===== src/rtl/fetch_queue_pkg.sv =====
// Shared constants for the fetch queue: datapath width, NOP word, PC step
// and the decode read-count encodings.
package fetch_queue_pkg;

  localparam int DW = 32;
  localparam logic [31:0] NOP = 32'h0000_0000;
  localparam logic [31:0] PC_INC = 32'd4;

  localparam logic [1:0] RD_NONE = 2'd0;
  localparam logic [1:0] RD_ONE  = 2'd1;
  localparam logic [1:0] RD_TWO  = 2'd2;

  // Decode may only consume two entries per cycle; encoding 3 means two.
  function automatic logic [1:0] rd_clamp(input logic [1:0] rd);
    return (rd > RD_TWO) ? RD_TWO : rd;
  endfunction

endpackage


===== src/rtl/fetch_queue_mem.sv =====
// DEPTH x {pc, instr} storage: two write ports on consecutive slots,
// two asynchronous read ports and a synchronous clear.
module fetch_queue_mem #(
  parameter int DEPTH = 4,
  parameter int AW    = 2,
  parameter int DW    = 32
) (
  input  logic            reloj,
  input  logic            reset,
  input  logic            we,
  input  logic [AW-1:0]   wr_addr,
  input  logic [2*DW-1:0] wr_data1,
  input  logic [2*DW-1:0] wr_data2,
  input  logic [AW-1:0]   rd_addr1,
  input  logic [AW-1:0]   rd_addr2,
  output logic [2*DW-1:0] rd_data1,
  output logic [2*DW-1:0] rd_data2
);
  import fetch_queue_pkg::*;

  logic [2*DW-1:0] mem_reg [DEPTH];
  logic [AW-1:0]   wr_addr2;

  assign wr_addr2 = wr_addr + AW'(1);

  // Clearing to zero makes every idle read present {0, NOP}.
  always_ff @(posedge reloj) begin
    if (reset) begin
      for (int i = 0; i < DEPTH; i++) begin
        mem_reg[i] <= {{DW{1'b0}}, NOP[DW-1:0]};
      end
    end else if (we) begin
      mem_reg[wr_addr]  <= wr_data1;
      mem_reg[wr_addr2] <= wr_data2;
    end
  end

  assign rd_data1 = mem_reg[rd_addr1];
  assign rd_data2 = mem_reg[rd_addr2];

endmodule


===== src/rtl/fetch_queue.sv =====
// Two-in/two-out instruction queue between fetch and decode, with
// conservative fetch stall and flush on control-flow redirect.
module fetch_queue #(
  parameter int DEPTH = 4,
  parameter int AW    = 2,
  parameter int DW    = 32
) (
  input  logic          reloj,
  input  logic          reset,
  input  logic [DW-1:0] pc_in,
  input  logic [DW-1:0] pc2_in,
  input  logic [DW-1:0] instr1_in,
  input  logic [DW-1:0] instr2_in,
  input  logic          wr_en,
  input  logic          flush,
  input  logic [1:0]    rd_cnt,
  output logic [DW-1:0] instr_d1,
  output logic [DW-1:0] pc_d1,
  output logic          valid_d1,
  output logic [DW-1:0] instr_d2,
  output logic [DW-1:0] pc_d2,
  output logic          valid_d2,
  output logic          stall_fetch,
  output logic [AW:0]   count
);
  import fetch_queue_pkg::*;

  logic [AW-1:0]   rd_ptr_reg, rd_ptr_next;
  logic [AW-1:0]   wr_ptr_reg, wr_ptr_next;
  logic [AW:0]     count_reg, count_next;
  logic [AW:0]     rd_req;
  logic [AW:0]     rd_eff;
  logic            wr_accept;
  logic [2*DW-1:0] rd_data1, rd_data2;

  // Stall looks only at registered occupancy, so rd_cnt never reaches it.
  assign stall_fetch = (count_reg > (AW+1)'(DEPTH - 2));
  assign wr_accept   = wr_en && !stall_fetch && !flush;
  assign rd_req      = (AW+1)'(rd_clamp(rd_cnt));
  assign rd_eff      = (rd_req > count_reg) ? count_reg : rd_req;

  always_comb begin
    rd_ptr_next = rd_ptr_reg;
    wr_ptr_next = wr_ptr_reg;
    count_next  = count_reg;
    if (flush) begin
      rd_ptr_next = wr_ptr_reg;
      count_next  = '0;
    end else begin
      rd_ptr_next = rd_ptr_reg + AW'(rd_eff);
      count_next  = count_reg - rd_eff;
      if (wr_accept) begin
        wr_ptr_next = wr_ptr_reg + AW'(2);
        count_next  = count_next + (AW+1)'(2);
      end
    end
  end

  always_ff @(posedge reloj) begin
    if (reset) begin
      rd_ptr_reg <= '0;
      wr_ptr_reg <= '0;
      count_reg  <= '0;
    end else begin
      rd_ptr_reg <= rd_ptr_next;
      wr_ptr_reg <= wr_ptr_next;
      count_reg  <= count_next;
    end
  end

  fetch_queue_mem #(
    .DEPTH (DEPTH),
    .AW    (AW),
    .DW    (DW)
  ) u_mem (
    .reloj    (reloj),
    .reset    (reset),
    .we       (wr_accept),
    .wr_addr  (wr_ptr_reg),
    .wr_data1 ({pc_in, instr1_in}),
    .wr_data2 ({pc2_in, instr2_in}),
    .rd_addr1 (rd_ptr_reg),
    .rd_addr2 (rd_ptr_reg + AW'(1)),
    .rd_data1 (rd_data1),
    .rd_data2 (rd_data2)
  );

  assign pc_d1    = rd_data1[2*DW-1:DW];
  assign instr_d1 = rd_data1[DW-1:0];
  assign pc_d2    = rd_data2[2*DW-1:DW];
  assign instr_d2 = rd_data2[DW-1:0];
  assign valid_d1 = (count_reg >= (AW+1)'(1));
  assign valid_d2 = (count_reg >= (AW+1)'(2));
  assign count    = count_reg;

endmodule

===== config.mk =====
export PLATFORM = ihp-sg13g2
export DESIGN_NAME = fetch_queue
export DESIGN_NICKNAME = d
export VERILOG_FILES = /design/src/rtl/fetch_queue_pkg.sv /design/src/rtl/fetch_queue_mem.sv /design/src/rtl/fetch_queue.sv
export SDC_FILE = /design/constraint.sdc
export NUM_CORES = 1
export LEC_CHECK = 0
export BUFFER_PORTS_ARGS = -buffer_cell sg13g2_buf_2
export CAP_MARGIN = 5
export CORE_MARGIN = 22
export CORE_UTILIZATION = 52
export DETAILED_ROUTE_END_ITERATION = 7
export PLACE_DENSITY_LB_ADDON = 0.25
export SYNTH_ARGS = -nofsm -noshare
export SYNTH_HDL_FRONTEND = slang
export SYNTH_SLANG_ARGS = --single-unit
export TNS_END_PERCENT = 10

===== constraint.sdc =====
create_clock -name reloj -period 1.11 [get_ports reloj]
set_input_delay 0.222 -clock reloj [delete_from_list [all_inputs] [get_ports reloj]]
set_output_delay 0.222 -clock reloj [all_outputs]
set_load 0.03 [all_outputs]

===== ihp-sg13g2_excerpts/config.mk =====
# Excerpt of ihp-sg13g2/config.mk
# The design's config.mk overrides what is set with ?=.
export DONT_USE_CELLS += \
sg13g2_lgcp_1 \
sg13g2_sighold \
sg13g2_slgcp_1 \
sg13g2_dfrbp_2
export CORE_MARGIN ?= 17.5
export PLACE_DENSITY ?= 0.65
export MIN_ROUTING_LAYER    ?= Metal2
export MAX_ROUTING_LAYER    ?= Metal5

===== ihp-sg13g2_excerpts/tech.lef =====
# Excerpt of ihp-sg13g2/lef/sg13g2_tech.lef
LAYER Metal2
  TYPE ROUTING ;
  DIRECTION VERTICAL ;
  PITCH 0.48 ;
  WIDTH 0.20 ;
END Metal2
LAYER Metal3
  TYPE ROUTING ;
  DIRECTION HORIZONTAL ;
  PITCH 0.42 ;
  WIDTH 0.20 ;
END Metal3
LAYER Metal4
  TYPE ROUTING ;
  DIRECTION VERTICAL ;
  PITCH 0.48 ;
  WIDTH 0.20 ;
END Metal4
LAYER Metal5
  TYPE ROUTING ;
  DIRECTION HORIZONTAL ;
  PITCH 0.42 ;
  WIDTH 0.20 ;
END Metal5
# Excerpt of ihp-sg13g2/lef/sg13g2_stdcell.lef
SITE CoreSite
  CLASS CORE ;
  SIZE 0.48 BY 3.78 ;
END CoreSite

===== ihp-sg13g2_excerpts/setRC.tcl =====
# Excerpt of ihp-sg13g2/setRC.tcl
# kohm/um and pF/um, for estimates until the routed wires are extracted.
set_layer_rc -layer Metal2 -resistance 2.53519E-03 -capacitance 1.69121E-04
set_layer_rc -layer Metal3 -resistance 1.54329E-03 -capacitance 1.82832E-04
set_layer_rc -layer Metal4 -resistance 6.31424E-04 -capacitance 1.66454E-04
set_layer_rc -layer Metal5 -resistance 6.84051E-04 -capacitance 8.57431E-05
set_wire_rc -signal -resistance 2.07259E-03 -capacitance 1.73072E-04
set_wire_rc -clock -resistance 2.48603E-03 -capacitance 1.44812E-04

===== ihp-sg13g2_excerpts/cells.lib =====
/* Parts of the Liberty data used for synthesis and timing (excerpt, values as in the source).
   Cells: for some kinds of gate, the type with the most total area after synthesis of the first
   run. Some cells of the worst setup path after synthesis of the first run are included. Delay
   tables are given for some arcs of that path. Other cells, attributes and tables are omitted. */
/* ihp-sg13g2/lib/sg13g2_stdcell_typ_1p20V_25C.lib */
library (sg13g2_stdcell_typ_1p20V_25C) {
  delay_model : table_lookup;
  capacitive_load_unit (1,pf);
  leakage_power_unit : "1pW";
  time_unit : "1ns";
  voltage_unit : "1V";
  input_threshold_pct_fall : 50;
  input_threshold_pct_rise : 50;
  nom_temperature : 25;
  nom_voltage : 1.2;
  output_threshold_pct_fall : 50;
  output_threshold_pct_rise : 50;
  slew_lower_threshold_pct_fall : 20;
  slew_lower_threshold_pct_rise : 20;
  slew_upper_threshold_pct_fall : 80;
  slew_upper_threshold_pct_rise : 80;
  operating_conditions (sg13g2_stdcell_typ_1p20V_25C) {
    process : 1;
    temperature : 25;
    voltage : 1.2;
  }
  lu_table_template (TIMING_DELAY_7x7ds1) {
    variable_1 : input_net_transition;
    variable_2 : total_output_net_capacitance;
  }
  cell (sg13g2_a21oi_2) {
    area : 14.5152;
    pin (Y) {
      direction : "output";
      function : "!((A1*A2)+B1)";
      timing () {
        related_pin : "A1";
        timing_sense : negative_unate;
        timing_type : combinational;
        cell_rise (TIMING_DELAY_7x7ds1) {
          index_1 ("0.0186, 0.0966, 0.174, 0.3294, 0.6408, 1.263, 2.5074");
          index_2 ("0.001, 0.0468, 0.078, 0.1296, 0.216, 0.36, 0.6");
          values ( \
            "0.0426892, 0.17852, 0.269002, 0.418546, 0.668609, 1.08553, 1.78121", \
            "0.0672979, 0.210893, 0.301835, 0.45173, 0.702437, 1.11971, 1.81559", \
            "0.0802396, 0.238021, 0.330107, 0.480263, 0.7311, 1.14825, 1.84389", \
            "0.0951889, 0.285704, 0.384, 0.537452, 0.789222, 1.20678, 1.90207", \
            "0.110399, 0.361723, 0.476112, 0.64425, 0.905577, 1.32634, 2.02224", \
            "0.124845, 0.46811, 0.612654, 0.813549, 1.10723, 1.55231, 2.25791", \
            "0.1438, 0.608124, 0.804323, 1.06648, 1.4228, 1.93615, 2.69882" \
          );
        }
      }
    }
    pin (A1) {
      direction : "input";
      capacitance : 0.00581304;
    }
    pin (A2) {
      direction : "input";
      capacitance : 0.00608028;
    }
    pin (B1) {
      direction : "input";
      capacitance : 0.00564011;
    }
  }
  cell (sg13g2_dfrbpq_1) {
    area : 48.9888;
    cell_leakage_power : 510.516;
    pin (Q) {
      direction : "output";
      function : "IQ";
      timing () {
        related_pin : "CLK";
        timing_sense : non_unate;
        timing_type : rising_edge;
        cell_fall (TIMING_DELAY_7x7ds1) {
          index_1 ("0.0186, 0.0966, 0.174, 0.3294, 0.6408, 1.263, 2.5074");
          index_2 ("0.001, 0.0234, 0.039, 0.0648, 0.108, 0.18, 0.3");
          values ( \
            "0.154285, 0.209118, 0.243731, 0.300859, 0.396453, 0.555453, 0.820278", \
            "0.191894, 0.246853, 0.281603, 0.338701, 0.434144, 0.593605, 0.857955", \
            "0.217177, 0.272107, 0.306819, 0.363899, 0.459339, 0.618299, 0.883161", \
            "0.253708, 0.308658, 0.343414, 0.400468, 0.495945, 0.654813, 0.919667", \
            "0.304544, 0.359502, 0.394272, 0.451322, 0.546755, 0.705678, 0.97054", \
            "0.373717, 0.428682, 0.463415, 0.520528, 0.615938, 0.774976, 1.03977", \
            "0.460282, 0.51517, 0.549932, 0.607023, 0.702482, 0.861511, 1.12629" \
          );
        }
      }
    }
    pin (CLK) {
      direction : "input";
      capacitance : 0.00276968;
    }
    pin (D) {
      direction : "input";
      capacitance : 0.00141962;
    }
    pin (RESET_B) {
      direction : "input";
      capacitance : 0.00508666;
    }
    ff (IQ,IQN) {
      clear : "RESET_B'";
      clocked_on : "CLK";
      next_state : "D";
    }
  }
  cell (sg13g2_mux4_1) {
    area : 38.1024;
    cell_leakage_power : 464.975;
    pin (X) {
      direction : "output";
      function : "(A0*(!S0*!S1))+(A1*(S0*!S1))+(A2*(!S0*S1))+(A3*(S0*S1))";
    }
    pin (A0) {
      direction : "input";
      capacitance : 0.0027824;
    }
    pin (A1) {
      direction : "input";
      capacitance : 0.00275974;
    }
    pin (A2) {
      direction : "input";
      capacitance : 0.00278105;
    }
    pin (A3) {
      direction : "input";
      capacitance : 0.00284281;
    }
    pin (S0) {
      direction : "input";
      capacitance : 0.00824878;
    }
    pin (S1) {
      direction : "input";
      capacitance : 0.00501805;
    }
  }
  cell (sg13g2_nand2_1) {
    area : 7.2576;
    cell_leakage_power : 81.2456;
    pin (Y) {
      direction : "output";
      function : "!(A*B)";
    }
    pin (A) {
      direction : "input";
      capacitance : 0.00288593;
    }
    pin (B) {
      direction : "input";
      capacitance : 0.00297812;
    }
  }
  cell (sg13g2_nor3_2) {
    area : 16.3296;
    pin (Y) {
      direction : "output";
      function : "!(A+B+C)";
      timing () {
        related_pin : "B";
        timing_sense : negative_unate;
        timing_type : combinational;
        cell_rise (TIMING_DELAY_7x7ds1) {
          index_1 ("0.0186, 0.0966, 0.174, 0.3294, 0.6408, 1.263, 2.5074");
          index_2 ("0.001, 0.0468, 0.078, 0.1296, 0.216, 0.36, 0.6");
          values ( \
            "0.0646975, 0.269395, 0.406645, 0.633352, 1.01275, 1.64505, 2.69874", \
            "0.0892436, 0.298488, 0.43628, 0.663492, 1.04352, 1.67575, 2.72967", \
            "0.103805, 0.324675, 0.46273, 0.689967, 1.07028, 1.70316, 2.75697", \
            "0.121817, 0.374676, 0.516109, 0.744561, 1.12484, 1.75806, 2.81241", \
            "0.144463, 0.459076, 0.61494, 0.853322, 1.23753, 1.87139, 2.92623", \
            "0.178861, 0.584793, 0.771326, 1.04058, 1.44919, 2.09473, 3.1501", \
            "0.233236, 0.762208, 1.00207, 1.33103, 1.8054, 2.50736, 3.5984" \
          );
        }
      }
    }
    pin (A) {
      direction : "input";
      capacitance : 0.00575969;
    }
    pin (B) {
      direction : "input";
      capacitance : 0.0057518;
    }
    pin (C) {
      direction : "input";
      capacitance : 0.00557185;
    }
  }
}

* Word-level counts from Yosys, hierarchy flattened *
Memory sizes are Yosys's and may differ from the RTL's. A register that Yosys moved wholly into a read port is not among the register bits.
Index checks and enable logic that the tools add are counted.

cells by class
  bitwise logic cells = 1
  multiplexer cells = 16
  reductions and logical operators = 8
  magnitude comparators = 5
  add/sub/neg operators = 6

operators by type and width
  kind                 number
  $mux 64              2
  $reduce_or 64->1     2
  $mux 2               5
  $mux 1               7
  $mux 3               2
  $add 2x1->2 const B  2
  $add 3x2->3 const B  1
  $ge 3x1->1 const B   1
  $ge 3x2->1 const B   1
  $gt 2x3->1           1
  $gt 3x2->1 const B   1
  $sub 3x3->3          1
  $add 2x2->2          1
  $add 2x2->2 const B  1
  $gt 2x2->1 const B   1
  $logic_and 1x1->1    2
  $logic_not 1->1      2
  $reduce_and 2->1     1
  $reduce_or 2->1      1
  $not 1->1            1

storage, ports and cells
  memories = 1
  memory bits (writable) = 256
  input port bits = 134
  flip-flop bits (word level) = 7

memory list
  memory         words  width  rd ports  clocked after memory_dff  wr ports  RTL line               source
  u_mem.mem_reg  4      64     2         1                         4         fetch_queue_mem.sv:21  logic [2*DW-1:0] mem_reg [DEPTH];

* Logic depth before layout (Yosys ltp) *
Gate-level depths: netlist of the first run.

  word-level depth = 9
  depth in mapped cells = 8

* Hierarchy *
From an unflattened synthesis of the first run, not the netlist that was laid out.

second synthesis, totals
  cells, all modules = 1833
  area, all modules = 32140.3 µm²

modules (own cells, without submodules)
  module           area each (µm²)  sequential area each (µm²)  cells an instance  instances
  fetch_queue_mem  31427.2          12541.1                     1786               1
  fetch_queue      713.1            293.9                       47                 1

* Worst setup path before layout of the first run *
OpenSTA, ideal clock, no wires.

  kind = register to register
  start = register count_reg[1] (netlist: count[1])
  end = memory u_mem.mem_reg[0][10] (netlist bit)
  slack = -0.116 ns
  buffers on the path = 3
  period minus slack after synthesis = 1.226 ns
  setup time = 0.128 ns
  arrival = 1.097 ns
  cell stages (with the launch flop) = 9
  path through = dfrbpq_1 > buf_16 > a21oi_2 > inv_4 > nor3_2 > buf_16 > buf_16 > nand2_2 > a21oi_2

RTL lines
  element                   RTL line               source
  start: declaration        fetch_queue.sv:30      logic [AW:0] count_reg, count_next;
  start signal: assignment  fetch_queue.sv:67      count_reg <= count_next;
  end: declaration          fetch_queue_mem.sv:21

* Cells and area after synthesis of the first run, for the excerpt's cell types *
cells by type
  cell                           number  area (µm²)
  dfrbpq_1                       262     12835.1
  mux4_1                         128     4877.1
  nand2_1                        394     2859.5
  a21oi_2                        121     1756.3
  nor3_2                         1       16.3
  types not in the excerpt (24)  418     4844.4
  all cells                      1324    27188.7

* Cell delays on the worst setup path before layout of the first run *
OpenSTA, ideal clock, no wires.

launch
  kind = register to register
  clock arrival at the launching flip-flop = 0.0000 ns

arc by arc
  cell      timing arc  edges         input transition (ns)  fanout  load capacitance (pF)  cell delay (ns)
  dfrbpq_1  CLK to Q    rise to fall  0.0000                 2       0.0468                 0.2519
  buf_16    A to X      fall to fall  0.1482                 9       0.0286                 0.1217
  a21oi_2   A1 to Y     fall to rise  0.0265                 5       0.0231                 0.1111
  inv_4     A to Y      rise to fall  0.1292                 4       0.0421                 0.0782
  nor3_2    B to Y      fall to rise  0.0566                 2       0.0260                 0.1898
  buf_16    A to X      rise to rise  0.2002                 10      0.1734                 0.1600
  buf_16    A to X      rise to rise  0.0624                 10      0.0595                 0.0888
  nand2_2   B to Y      rise to fall  0.0305                 1       0.0059                 0.0480
  a21oi_2   A1 to Y     fall to rise  0.0307                 1       0.0014                 0.0477

end of the path
  arrival = 1.0972 ns
  required time = 0.9817 ns
  slack = -0.1155 ns

==> reports/summary.txt, run 1 <==
Tap Cells -> 0
Port Buffers -> 267
post-synth cell types -> 29
Hold WC Path Type -> primary input to register
drt drc -> 0
wirelength, routed -> 58900 um
I/O pin total -> 268
final setup fails -> 128
CP Class -> register to output pin
leakage dissipation -> 1.26 uW
Req. time, crit path -> 890 ps
fin cells -> 2039
Final Hold Viols -> 0
WL per Instance -> 28.9 um
diode count -> 0
pre-CTS WS -> -280 ps
share of layout cells above drive strength 1 -> 37.6%
Yosys reg bits -> 262
clk slew on worst S/H paths -> 30 ps
gpl congestion -> 0.542
Tot GR Track Use -> 10.2%
Setup TNS Final -> -26020 ps
die width -> 273 um
largest net degree at the start of global routing -> 9
Tcrit/Tclk final -> 124%
max_cap viols -> 0
H-tree Lvls -> 3
max reg flops -> 256
chip height -> 273 um
GRT overflow -> 0
vias -> 11700
Post-Syn Instances -> 1324
Layout Nets -> 2167
Final Cell Area -> 37100 sq um
PD cells -> 665 nW/um^2
Startpoint Class -> register
TritonCTS clock tree -> built
prevailing post-synth register cell -> dfrbpq_1
Max stage delay on crit path -> 240 ps
Layout fillers -> 2200
Max Slew Vio Count -> 0
RSZ-0062 raised after global routing -> true
final period demand of the worst path -> 1380 ps
headroom to the max-slew limit -> 91.1%
clock tree buffer depth -> 3
CP max-delay cell -> mux4_1
clock latency on the worst-skew pair -> 300 ps
Rows -> 60
hold_buf cts -> 0
Metal4 WL post-DR -> 1300 um
first-pass GRT wire length -> 89400 um
cell taking the most area after synthesis -> dfrbpq_1
die area -> 74300 sq um
pins over their fanout limit -> 0
vias in the first global route -> 12400
Cell Area, Synth -> 27200 sq um
power share of the sequential group -> 54.0%
TritonCTS Buffers -> 42
Worst Tran Pin Value -> 222 ps
Final HPWL DP -> 46700 um
Peak VDD IR -> 35.9 mV
DR pass1 iterations -> 5
P_int -> 20400 uW
Highest Clock Rate -> 726 MHz
clk sinks -> 262
placed cells -> 1971
CP Cell Sequence -> buf_8, buf_16, buf_2, mux4_1, buf_4
CP Buf/Inv Count -> 4
vias per cell -> 5.72
Metal2 wire length -> 32900 um
Clk network pwr share -> 35.3%
Area Overhead vs Synth -> 36.3%
initial antenna violation count -> 0
failing checks -> setup timing
Worst Path Max Fanout -> 8
delay-heaviest family, CP -> buffers and inverters
warnings from Yosys -> 1
Yosys top cell area share -> 47.2%
commonest cells in the synthesized netlist -> nand2_1, dfrbpq_1, a21oi_1
slack of the critical path -> -268 ps
drt first-iter violations -> 555
combinational power share -> 10.7%
Metal3 routed WL -> 24700 um
FF/Latch Area -> 12800 sq um
Root Buffer Master -> buf_8
switch share -> 17.4%
most frequent cell after synthesis -> nand2_1
critical path arrival -> 1160 ps
Final ANT Viol Nets -> 0
switching pwr -> 4280 uW
Multi-input gate area -> 12400 sq um
Area contributors post-synth -> dfrbpq_1, mux4_1, nand2_1
status -> finished, violations left
total core area -> 51800 sq um
Final Skew -> 8.56 ps
initial core utilization -> 52.5%
Setup crit end kind -> output pin
placed instance area -> 33400 sq um
sequential element share of the synthesized area -> 47.2%
syn avg cell area -> 20.5 sq um
[worst reg2reg max path, stage by stage (launching register included)]
cell	delay, ps
dfrbpq_2	190
a21oi_2	140
inv_4	60
nor3_2	140
buf_8	140
buf_8	90
buf_8	80
nand2_2	50
a21oi_2	70
[metrics by stage]
stage | hold WS, ps | power [uW] | utilization (%)
4_1_cts | 58.1 | 24600 | 70.5
3_3_place_gp | 295 | 15800 | 64.3
5_1_grt | 43.7 | 25200 | 71.5
3_5_place_dp | 301 | 15800 | 64.4
6_report | 87.4 | 24700 | 71.5
2_1_floorplan | 287 | 14900 | -
[metal layers]
metal	share of wire [%]	vias up	GRT usage (%)
Metal4	2.2	0	0.112
Metal2	56	5323	26.6
Metal5	0	-	0
Metal1	-	6147	-
Metal3	42	199	15.4
[timing repair]
action / CTS / global route
setup buffers: 12 / 6
endpoints found under the setup margin: 212 / 277
pin swaps: 2 / 3
resized for setup: 161 / 50
hold endpoints to repair: 0 / 0
cloned: 0 / 0
[power groups by stage]
stage,Clock (uW),Combinational [uW],Sequential (uW)
after detailed placement,0,2420,13400
after global placement,0,2390,13400
after global routing,9110,2810,13300
final,8700,2650,13300
after floorplan,0,1570,13300
after CTS,8780,2550,13300
[final timing paths]
kind / start / endpoint / slack (ps) / cells past startpoint
max: rd_ptr_reg[1] / instr_d1[7] / -270 / 5
min: pc_in[23] / u_mem.mem_reg[0][55] / 90 / 3
max reg2reg: count[0] / u_mem.mem_reg[1][22] / 10 / 8
min reg2reg: u_mem.mem_reg[2][60] / u_mem.mem_reg[2][60] / 310 / 2
[cells by family (layout without fill, tap and decap cells)]
group	Yosys count	in the layout	synth area share (%)
AOI/OAI and AO/OA	268	268	11.4
xor gates and xnor gates	2	2	0.107
buffers and inverters	128	582	7.24
DFF	262	262	47.2
muxes	128	128	17.9
other	1	262	0.0267
and+or+nand+nor	535	535	16.1
[layout make-up]
type	count	area share (%)
multi-input combinational	933	33.5
clock buffer	49	5.47
tie	262	5.13
clock inverter	1	0.0196
timing repair buffer	525	21.1
inverter	7	0.117
sequential	262	34.7
[cell usage in the layout, fill, tap and decap left out, types with 4 or more instances in the layout]
master      n
nand2_1   391
tiehi     262
dfrbpq_1  257
buf_2     191
buf_4     146
a21oi_1   137
mux4_1    128
a21oi_2   124
nand2_2   123
buf_8     104
buf_16     68
buf_1      65
inv_1       6
nor2_1      5
dfrbpq_2    5
o21ai_1     4
Power figures use the tool's default switching activity.
==> run 2, diff against run 1 <==
--- a/config.mk
+++ b/config.mk
@@ -10,6 +10,7 @@
 export CORE_MARGIN = 22
 export CORE_UTILIZATION = 52
 export DETAILED_ROUTE_END_ITERATION = 7
+export MAX_ROUTING_LAYER = Metal4
 export PLACE_DENSITY_LB_ADDON = 0.25
 export SYNTH_ARGS = -nofsm -noshare
 export SYNTH_HDL_FRONTEND = slang
==> run 2 against run 1 <==
  * Worst setup slack worse by 13 ps
  * Clock power about the same
  * Critical endpoint is now pc_d1[16]
  * Final cell count barely moved
  * The run still ends with setup timing unresolved
  * Sequential power hardly changed
==> reports/summary.txt, run 2 (synthesized netlist as in run 1, its figures left out) <==
status -> finished, violations left
failing checks -> setup timing
Metal4 WL post-DR -> 1310 um
PD cells -> 666 nW/um^2
Final ANT Viol Nets -> 0
Tot GR Track Use -> 14.2%
Final Skew -> 11.2 ps
Worst Tran Pin Value -> 210 ps
pins over their fanout limit -> 0
DR pass1 iterations -> 5
Metal2 wire length -> 32900 um
final setup fails -> 129
die width -> 273 um
Highest Clock Rate -> 719 MHz
CP Class -> register to output pin
vias per cell -> 5.74
RSZ-0062 raised after global routing -> true
slack of the critical path -> -281 ps
GRT overflow -> 0
headroom to the max-slew limit -> 91.6%
initial core utilization -> 52.5%
Metal3 routed WL -> 24800 um
final core utilization -> 71.6%
hold_buf cts -> 0
total core area -> 51800 sq um
first-pass GRT wire length -> 89800 um
critical path arrival -> 1170 ps
die area -> 74300 sq um
I/O pin total -> 268
commonest cells after routing, fill and taps aside -> nand2_1, tiehi, dfrbpq_1, buf_2, buf_4
Hold WC Path Type -> primary input to register
Area Overhead vs Synth -> 36.4%
max_cap viols -> 0
leakage dissipation -> 1.26 uW
vias -> 11700
Final Hold Viols -> 0
final period demand of the worst path -> 1390 ps
Root Buffer Master -> buf_8
chip height -> 273 um
Req. time, crit path -> 890 ps
largest net degree at the start of global routing -> 9
clk slew on worst S/H paths -> 30 ps
clock latency on the worst-skew pair -> 310 ps
CP max-delay cell -> mux4_1
Tcrit/Tclk final -> 125%
TritonCTS Buffers -> 42
TritonCTS clock tree -> built
Rows -> 60
diode count -> 0
max reg flops -> 256
Layout Nets -> 2168
FF/Latch Area -> 12800 sq um
Max stage delay on crit path -> 260 ps
Final HPWL DP -> 46700 um
pre-CTS WS -> -280 ps
Setup crit end kind -> output pin
clock tree buffer depth -> 3
Port Buffers -> 267
Max Slew Vio Count -> 0
share of layout cells above drive strength 1 -> 37.5%
Peak VDD IR -> 36.0 mV
commonest non-fill, non-tap cell in the layout -> nand2_1
Multi-input gate area -> 12400 sq um
wirelength, routed -> 59000 um
Layout fillers -> 2199
Startpoint Class -> register
vias in the first global route -> 12500
delay-heaviest family, CP -> buffers and inverters
drt first-iter violations -> 518
CP Buf/Inv Count -> 4
Tap Cells -> 0
initial antenna violation count -> 0
H-tree Lvls -> 3
clk sinks -> 262
Worst Path Max Fanout -> 7
CP Cell Sequence -> buf_16, buf_16, buf_2, mux4_1, buf_4
gpl congestion -> 0.675
Worst path most repeated cell -> buf_16
drt drc -> 0
WL per Instance -> 28.9 um
-- run 2: cell types whose count changed in the layout (fill, tap and decap cells not counted) --
cell     change
buf_1        -1
buf_2        +2
buf_4        -1
a21oi_2      -1
a21oi_1      +1
nand2_1      +1
nand2_2      -1
buf_8        +1
-- run 2: worst register-to-register path: stages (launching register included) --
cell      delay, ps
dfrbpq_2        190
a21oi_2         140
inv_4            60
nor3_2          140
buf_8           140
buf_8            90
buf_8            80
nand2_2          50
a21oi_2          80
-- run 2: area by class of cell --
class	instances	share of cell area, %
sequential	262	34.6
clock inverter	1	0.0196
multi-input combinational	933	33.4
inverter	7	0.117
tie	262	5.13
timing repair buffer	526	21.2
clock buffer	49	5.47
-- run 2: stage by stage --
stage          TNS (ps)  total power (uW)  cells  hold slack [ps]  instance area (sq um)
2_1_floorplan     -6230             14900   1585              287                  29100
3_3_place_gp      -6070             15800   1969              295                  33300
3_5_place_dp     -15040             15800   1971              301                  33400
4_1_cts          -31950             24600   2033             58.1                  36500
5_1_grt          -40910             25200   2040             44.6                  37100
6_report         -26310             24700   2040             87.6                  37100
-- run 2: report_power, final --
group          internal, uW  switching, uW
sequential            13200            141
combinational          1400           1250
clock                  5810           2920
-- run 2: layer usage --
layer	part of all wire (%)	up-vias	GRT usage, %
Metal1	-	6141	-
Metal2	56	5374	26.7
Metal3	42	201	15.4
Metal4	2.2	0	0.112
Metal5	0	-	-
-- run 2: path summary, 6_finish.rpt --
path / startpoint / end / slack [ps] / cells after the start
max reg2reg: count[0] / u_mem.mem_reg[1][22] / 0 / 8
min: pc_in[23] / u_mem.mem_reg[0][55] / 90 / 3
max: rd_ptr_reg[0] / pc_d1[16] / -280 / 5
min reg2reg: u_mem.mem_reg[2][60] / u_mem.mem_reg[2][60] / 310 / 2
-- run 2: repair_timing --
item | 4_1_cts | 5_1_grt
setup endpoints to repair | 212 | 277
setup buffers | 12 | 7
resized for setup | 161 | 50
pin swaps | 2 | 3
